[src/rtl/debounce_pkg.sv]
// Shared definitions for the push-button debouncer: FSM state encodings
// and the default stability window and counter width.
package debounce_pkg;

    // Default number of consecutive synchronized cycles needed to accept a level change.
    localparam int unsigned DEFAULT_STABLE_CYCLES = 32'd4;

    // Default stability counter width; must be able to hold STABLE_CYCLES-1.
    localparam int unsigned DEFAULT_CNT_W = 32'd16;

    // Debounce FSM states.
    // IDLE         : button accepted as released
    // PRESS_WAIT   : synchronized input high, counting towards acceptance
    // PRESSED      : button accepted as pressed
    // RELEASE_WAIT : synchronized input low, counting towards release acceptance
    typedef enum logic [1:0] {
        ST_IDLE         = 2'b00,
        ST_PRESS_WAIT   = 2'b01,
        ST_PRESSED      = 2'b10,
        ST_RELEASE_WAIT = 2'b11
    } state_t;

endpackage

[src/rtl/sync_2ff.sv]
// Two-flop synchronizer bringing the raw asynchronous button input into
// the clk domain. Both flops clear on the synchronous reset so that a
// button still held after reset is seen as a fresh rising level.
module sync_2ff (
    input  logic clk,
    input  logic rst,
    input  logic d,
    output logic q
);

    logic s1_r;
    logic s2_r;

    // Two-stage metastability filter; only s2_r is consumed downstream.
    always_ff @(posedge clk) begin
        if (rst) begin
            s1_r <= 1'b0;
            s2_r <= 1'b0;
        end else begin
            s1_r <= d;
            s2_r <= s1_r;
        end
    end

    assign q = s2_r;

endmodule

[src/rtl/btn_debounce_pulse.sv]
// Push-button debouncer with press/release strobes and a wrapping press
// counter. The raw input is synchronized, then a four-state FSM requires
// STABLE_CYCLES+1 consecutive synchronized samples at the new level before
// accepting a change. All outputs are registered.
module btn_debounce_pulse
    import debounce_pkg::*;
#(
    parameter int unsigned STABLE_CYCLES = DEFAULT_STABLE_CYCLES,
    parameter int unsigned CNT_W         = DEFAULT_CNT_W
) (
    input  logic       clk,
    input  logic       rst,
    input  logic       btn_in,
    output logic       btn_level,
    output logic       btn_pulse,
    output logic       release_pulse,
    output logic [7:0] press_count
);

    // Terminal count: the FSM accepts the level on the sample that finds
    // the counter already at STABLE_CYCLES-1.
    localparam logic [CNT_W-1:0] CNT_LAST = CNT_W'(STABLE_CYCLES - 32'd1);
    localparam logic [CNT_W-1:0] CNT_ONE  = CNT_W'(32'd1);
    localparam logic [CNT_W-1:0] CNT_ZERO = {CNT_W{1'b0}};

    logic             s2_s;
    state_t           state_r;
    logic [CNT_W-1:0] cnt_r;
    logic             level_r;
    logic             pulse_r;
    logic             release_r;
    logic [7:0]       count_r;

    sync_2ff u_sync (
        .clk (clk),
        .rst (rst),
        .d   (btn_in),
        .q   (s2_s)
    );

    // Debounce FSM with stability counter, registered level, strobes and press counter.
    always_ff @(posedge clk) begin
        if (rst) begin
            state_r   <= ST_IDLE;
            cnt_r     <= CNT_ZERO;
            level_r   <= 1'b0;
            pulse_r   <= 1'b0;
            release_r <= 1'b0;
            count_r   <= 8'd0;
        end else begin
            // Strobes are single-cycle unless a branch below re-asserts them.
            pulse_r   <= 1'b0;
            release_r <= 1'b0;
            case (state_r)
                ST_IDLE: begin
                    if (s2_s) begin
                        state_r <= ST_PRESS_WAIT;
                        cnt_r   <= CNT_ZERO;
                    end else begin
                        state_r <= ST_IDLE;
                        cnt_r   <= cnt_r;
                    end
                    level_r <= 1'b0;
                end

                ST_PRESS_WAIT: begin
                    if (s2_s) begin
                        if (cnt_r == CNT_LAST) begin
                            // Press accepted: one strobe and one count per press.
                            state_r <= ST_PRESSED;
                            cnt_r   <= CNT_ZERO;
                            level_r <= 1'b1;
                            pulse_r <= 1'b1;
                            count_r <= count_r + 8'd1;
                        end else begin
                            state_r <= ST_PRESS_WAIT;
                            cnt_r   <= cnt_r + CNT_ONE;
                            level_r <= 1'b0;
                        end
                    end else begin
                        // Bounce back low before acceptance: drop the attempt.
                        state_r <= ST_IDLE;
                        cnt_r   <= CNT_ZERO;
                        level_r <= 1'b0;
                    end
                end

                ST_PRESSED: begin
                    if (!s2_s) begin
                        state_r <= ST_RELEASE_WAIT;
                        cnt_r   <= CNT_ZERO;
                    end else begin
                        state_r <= ST_PRESSED;
                        cnt_r   <= cnt_r;
                    end
                    level_r <= 1'b1;
                end

                ST_RELEASE_WAIT: begin
                    if (!s2_s) begin
                        if (cnt_r == CNT_LAST) begin
                            // Release accepted.
                            state_r   <= ST_IDLE;
                            cnt_r     <= CNT_ZERO;
                            level_r   <= 1'b0;
                            release_r <= 1'b1;
                        end else begin
                            state_r <= ST_RELEASE_WAIT;
                            cnt_r   <= cnt_r + CNT_ONE;
                            level_r <= 1'b1;
                        end
                    end else begin
                        // Bounce back high: still pressed, no new press strobe.
                        state_r <= ST_PRESSED;
                        cnt_r   <= CNT_ZERO;
                        level_r <= 1'b1;
                    end
                end

                default: begin
                    // Unreachable encoding: recover to a known released state.
                    state_r <= ST_IDLE;
                    cnt_r   <= CNT_ZERO;
                    level_r <= 1'b0;
                end
            endcase
        end
    end

    assign btn_level     = level_r;
    assign btn_pulse     = pulse_r;
    assign release_pulse = release_r;
    assign press_count   = count_r;

endmodule

[config.mk]
export PLATFORM = asap7
export DESIGN_NAME = btn_debounce_pulse
export DESIGN_NICKNAME = d
export VERILOG_FILES = /design/src/rtl/debounce_pkg.sv /design/src/rtl/sync_2ff.sv /design/src/rtl/btn_debounce_pulse.sv
export SDC_FILE = /design/constraint.sdc
export NUM_CORES = 1
export LEC_CHECK = 0
export BUFFER_PORTS_ARGS = -buffer_cell BUFx2_ASAP7_75t_R
export CAP_MARGIN = 20
export CORE_MARGIN = 3
export CORE_UTILIZATION = 35
export CORNER = BC
export DETAILED_ROUTE_END_ITERATION = 8
export HOLD_SLACK_MARGIN = 15.0
export PLACE_DENSITY = 0.56
export SYNTH_ARGS = -nofsm -noshare
export SYNTH_HDL_FRONTEND = slang
export SYNTH_SLANG_ARGS = --single-unit
[constraint.sdc]
# times in ps, capacitances in fF
create_clock -name clk -period 210 [get_ports clk]
set_input_delay 10.5 -clock clk [delete_from_list [all_inputs] [get_ports clk]]
set_output_delay 10.5 -clock clk [all_outputs]
set_load 0.5 [all_outputs]
==> impl_metrics.env <==
export IMPL_area_growth_pct=16.8
export IMPL_final_hold_violation_count=0
export IMPL_yosys_cell_count_top_type="DFFHQNx1_ASAP7_75t_R"
export IMPL_floorplan_die_area_sq_um=199
export IMPL_hold_slack_ps=20.0
export IMPL_nets_finish=208
export IMPL_syn_nets=177
export IMPL_ys_seq_elements=30
export IMPL_ctsLongestPathBuffers=2
export IMPL_grt_first_pass_wirelength_um=716
export IMPL_vias=1591
export IMPL_netlist_top_cells_count="30 x DFFHQNx1_ASAP7_75t_R, 23 x INVx1_ASAP7_75t_R, 14 x AND2x2_ASAP7_75t_R"
export IMPL_horiz_die_dim_um=14.1
export IMPL_timing_reg2reg_setup_slack_ps=7
export IMPL_clock_sinks=30
export IMPL_antenna_violating_nets_post_route=0
export IMPL_setup_slack_placement_ps=3.48
export IMPL_detail_route_iter0_violations=61
export IMPL_synth_top_cells_by_area="DFFHQNx1_ASAP7_75t_R 38%, OAI21x1_ASAP7_75t_R 5.6%, XNOR2x2_ASAP7_75t_R 5.6%"
export IMPL_place_gp_congestion=0.506
export IMPL_rows=29
export IMPL_cts_root_buffer_cell="BUFx2_ASAP7_75t_R"
export IMPL_synth_top_area_share_pct=38.0
export IMPL_cts_htree_levels=2
export IMPL_worst_setup_hold_path_clk_slew_ps=21
export IMPL_ios=14
export IMPL_final_routed_wirelength_across_all_metal_layers_um=435
export IMPL_post_route_cells_drive_above_1_share_pct=38.7
export IMPL_insertedDiodeCount=0
export IMPL_post_synth_inst_count=174
export IMPL_post_cts_resize_count=0
export IMPL_synth_top_area_cell="DFFHQNx1_ASAP7_75t_R"
export IMPL_start_kind="flip-flop"
export IMPL_tritoncts_clock_tree="done"
export IMPL_worst_setup_skew_after_layout_ps=3.14
export IMPL_worstHoldStart="btn_in"
export IMPL_critical_path_max_fanout=13
export IMPL_critical_path_class="reg2reg"
export IMPL_grt_total_usage_pct=2.79
export IMPL_clk_latency_ps=37
export IMPL_portBuffers=13
export IMPL_worst_hold_path_endpoint="u_sync.s1_r$_SDFF_PP0_"
export IMPL_synth_cell_types=32
export IMPL_timing_hold_worst_path_depth=5
export IMPL_min_delay_path_class="in2reg"
export IMPL_worst_ep_required_time_ps=246
export IMPL_avgRoutedWirePerCell_um=1.66
export IMPL_setup_worst_path_end_class="flip-flop"
export IMPL_grt_setup_unrepaired="false"
export IMPL_outcome="finished clean"
export IMPL_synth_cell_area_sq_um=23.0
export IMPL_dp_hpwl_um=320
export IMPL_via_count_of_the_first_global_routing_pass=1501
export IMPL_cell_leakage_power_nw=17.2
export IMPL_drt_pass1_iterations=3
export IMPL_cts_inserted_buffers=5
export IMPL_r2r_end="cnt_r[11]$_SDFFE_PP0P_"
export IMPL_postSynth_topFlopCell="DFFHQNx1_ASAP7_75t_R"
export IMPL_setup_slack_ps=7.39
export IMPL_clock_fmax_mhz=4940
export IMPL_finalSetupViolCount=0
export IMPL_number_of_max_slew_violations_in_the_final_report=0
export IMPL_grt_start_max_net_pins=19
export IMPL_route_detailed_vias_per_inst=6.07
export IMPL_ys_warnings=1
export IMPL_hold_buffers=6
export IMPL_worst_r2r_startpoint="cnt_r[5]$_SDFFE_PP0P_"
export IMPL_core_area_sq_um=63.0
export IMPL_fin_crit_sh_pct=96.5
export IMPL_worstPathArrival_ps=238
export IMPL_timing_max_cap_violations=0
export IMPL_grt_overflow_total=0
export IMPL_powerDensity_nw_per_um2=13000
export IMPL_finalSetupTns_ps=0
export IMPL_initial_utilization_pct=36.5
export IMPL_drc=0
export IMPL_worst_r2r_path_depth=5
export IMPL_post_cts_setup_bufs=0
export IMPL_slew_limit_headroom_pct=73.9
export IMPL_synth_yosys_seq_area_share_pct=38.0
export IMPL_fp_dieH_um=14.1
export IMPL_final_min_clock_period_ps=203
export IMPL_worst_slew_pin_transition_ps=83.6
export IMPL_vdd_ir_drop_max_mv=2.44
export IMPL_asyncSetResetFlopFracSynth_pct=0
export IMPL_postSynthAreaPerCell_sq_um=0.132
==> critical path, cell delays in order (launching register included) <==
cell and delay, ps:
DFFHQNx1_ASAP7_75t_R 54, AND4x1_ASAP7_75t_R 29, AND5x2_ASAP7_75t_R 39, AO21x2_ASAP7_75t_R 40, OA33x2_ASAP7_75t_R 31, NAND2x1_ASAP7_75t_R 6
==> report_power, final <==
group	switching, mW	internal, mW
logic	0.0109	0.00770
clock network	0.0710	0.0436
registers	0.00110	0.215
total	0.0830	0.266
==> cell type report <==
type | count | area (sq um)
fillers | 319 | 36.1
multi-input cells | 114 | 12.5
flip-flops and latches | 30 | 8.75
repair buffers | 31 | 2.43
well taps | 58 | 1.69
inverters | 23 | 1.01
clock buffers | 6 | 0.481
==> layout by cell type (no fill, tap or decap), types with 2 or more instances in the layout <==
| cell type | n |
|---|---|
| OAI21x1_ASAP7_75t_R | 11 |
| AND5x1_ASAP7_75t_R | 3 |
| BUFx3_ASAP7_75t_R | 12 |
| AOI21x1_ASAP7_75t_R | 4 |
| OR2x2_ASAP7_75t_R | 3 |
| AND3x1_ASAP7_75t_R | 7 |
| OR3x1_ASAP7_75t_R | 6 |
| DFFHQNx1_ASAP7_75t_R | 30 |
| OR4x1_ASAP7_75t_R | 3 |
| AND2x2_ASAP7_75t_R | 14 |
| AO32x1_ASAP7_75t_R | 4 |
| INVx1_ASAP7_75t_R | 23 |
| OA21x2_ASAP7_75t_R | 2 |
| AO21x1_ASAP7_75t_R | 8 |
| BUFx2_ASAP7_75t_R | 24 |
| NOR2x1_ASAP7_75t_R | 7 |
| XNOR2x2_ASAP7_75t_R | 8 |
| NOR3x1_ASAP7_75t_R | 4 |
| NAND2x1_ASAP7_75t_R | 4 |
| OR4x2_ASAP7_75t_R | 2 |
| AND4x1_ASAP7_75t_R | 8 |
| OA211x2_ASAP7_75t_R | 6 |
==> state kept, by name, summed over array words and instances, names as in the netlist <==
signal,count
state_r,2
btn_pulse,1
cnt_r,16
u_sync.s1_r,1
press_count,8
release_pulse,1
u_sync.q,1
==> cells by family after synthesis <==
| kind of cell | synth area share (%) |
|---|---|
| DFF | 38.0 |
| xor gates and xnor gates | 5.57 |
| buffers and inverters | 7.54 |
| AOI/OAI and AO/OA | 19.8 |
| and+or+nand+nor | 29.1 |
==> worst max-delay path by stage <==
stage / start / slack [ps] / to / cells after the start
2_1_floorplan: cnt_r[0]$_SDFFE_PP0P_ / 8 / cnt_r[15]$_SDFFE_PP0P_ / 5
6_report: cnt_r[5]$_SDFFE_PP0P_ / 7 / cnt_r[11]$_SDFFE_PP0P_ / 5
3_5_place_dp: cnt_r[5]$_SDFFE_PP0P_ / 3 / cnt_r[5]$_SDFFE_PP0P_ / 5
4_1_cts: cnt_r[5]$_SDFFE_PP0P_ / 7 / cnt_r[11]$_SDFFE_PP0P_ / 5
5_1_grt: cnt_r[5]$_SDFFE_PP0P_ / 0.6 / cnt_r[11]$_SDFFE_PP0P_ / 5
3_3_place_gp: cnt_r[5]$_SDFFE_PP0P_ / 5 / cnt_r[5]$_SDFFE_PP0P_ / 5
==> stage by stage <==
| step | utilization, % | power (mW) | cells | instance area [sq um] |
|---|---|---|---|---|
| 6_report | 42.7 | 0.349 | 262 | 26.9 |
| 5_1_grt | 42.7 | 0.358 | 262 | 26.9 |
| 4_1_cts | 42.7 | 0.350 | 262 | 26.9 |
| 3_5_place_dp | 41.2 | 0.240 | 250 | 26.0 |
| 3_3_place_gp | 41.2 | 0.240 | 250 | 26.0 |
| 2_1_floorplan | - | 0.238 | 174 | 23.0 |
==> per-layer routing <==
layer  share of wire [%]  vias to the layer above  routed length, um  GRT usage, %
M1                     -                      674                  -             -
M5                   2.3                        0                 10         0.917
M7                     0                        -                  0             0
M2                    38                      842                167          5.63
M4                   7.6                       19                 33          1.32
M6                     0                        0                  0             0
M3                    51                       56                223          5.65
(Power assumes the default switching activity.)
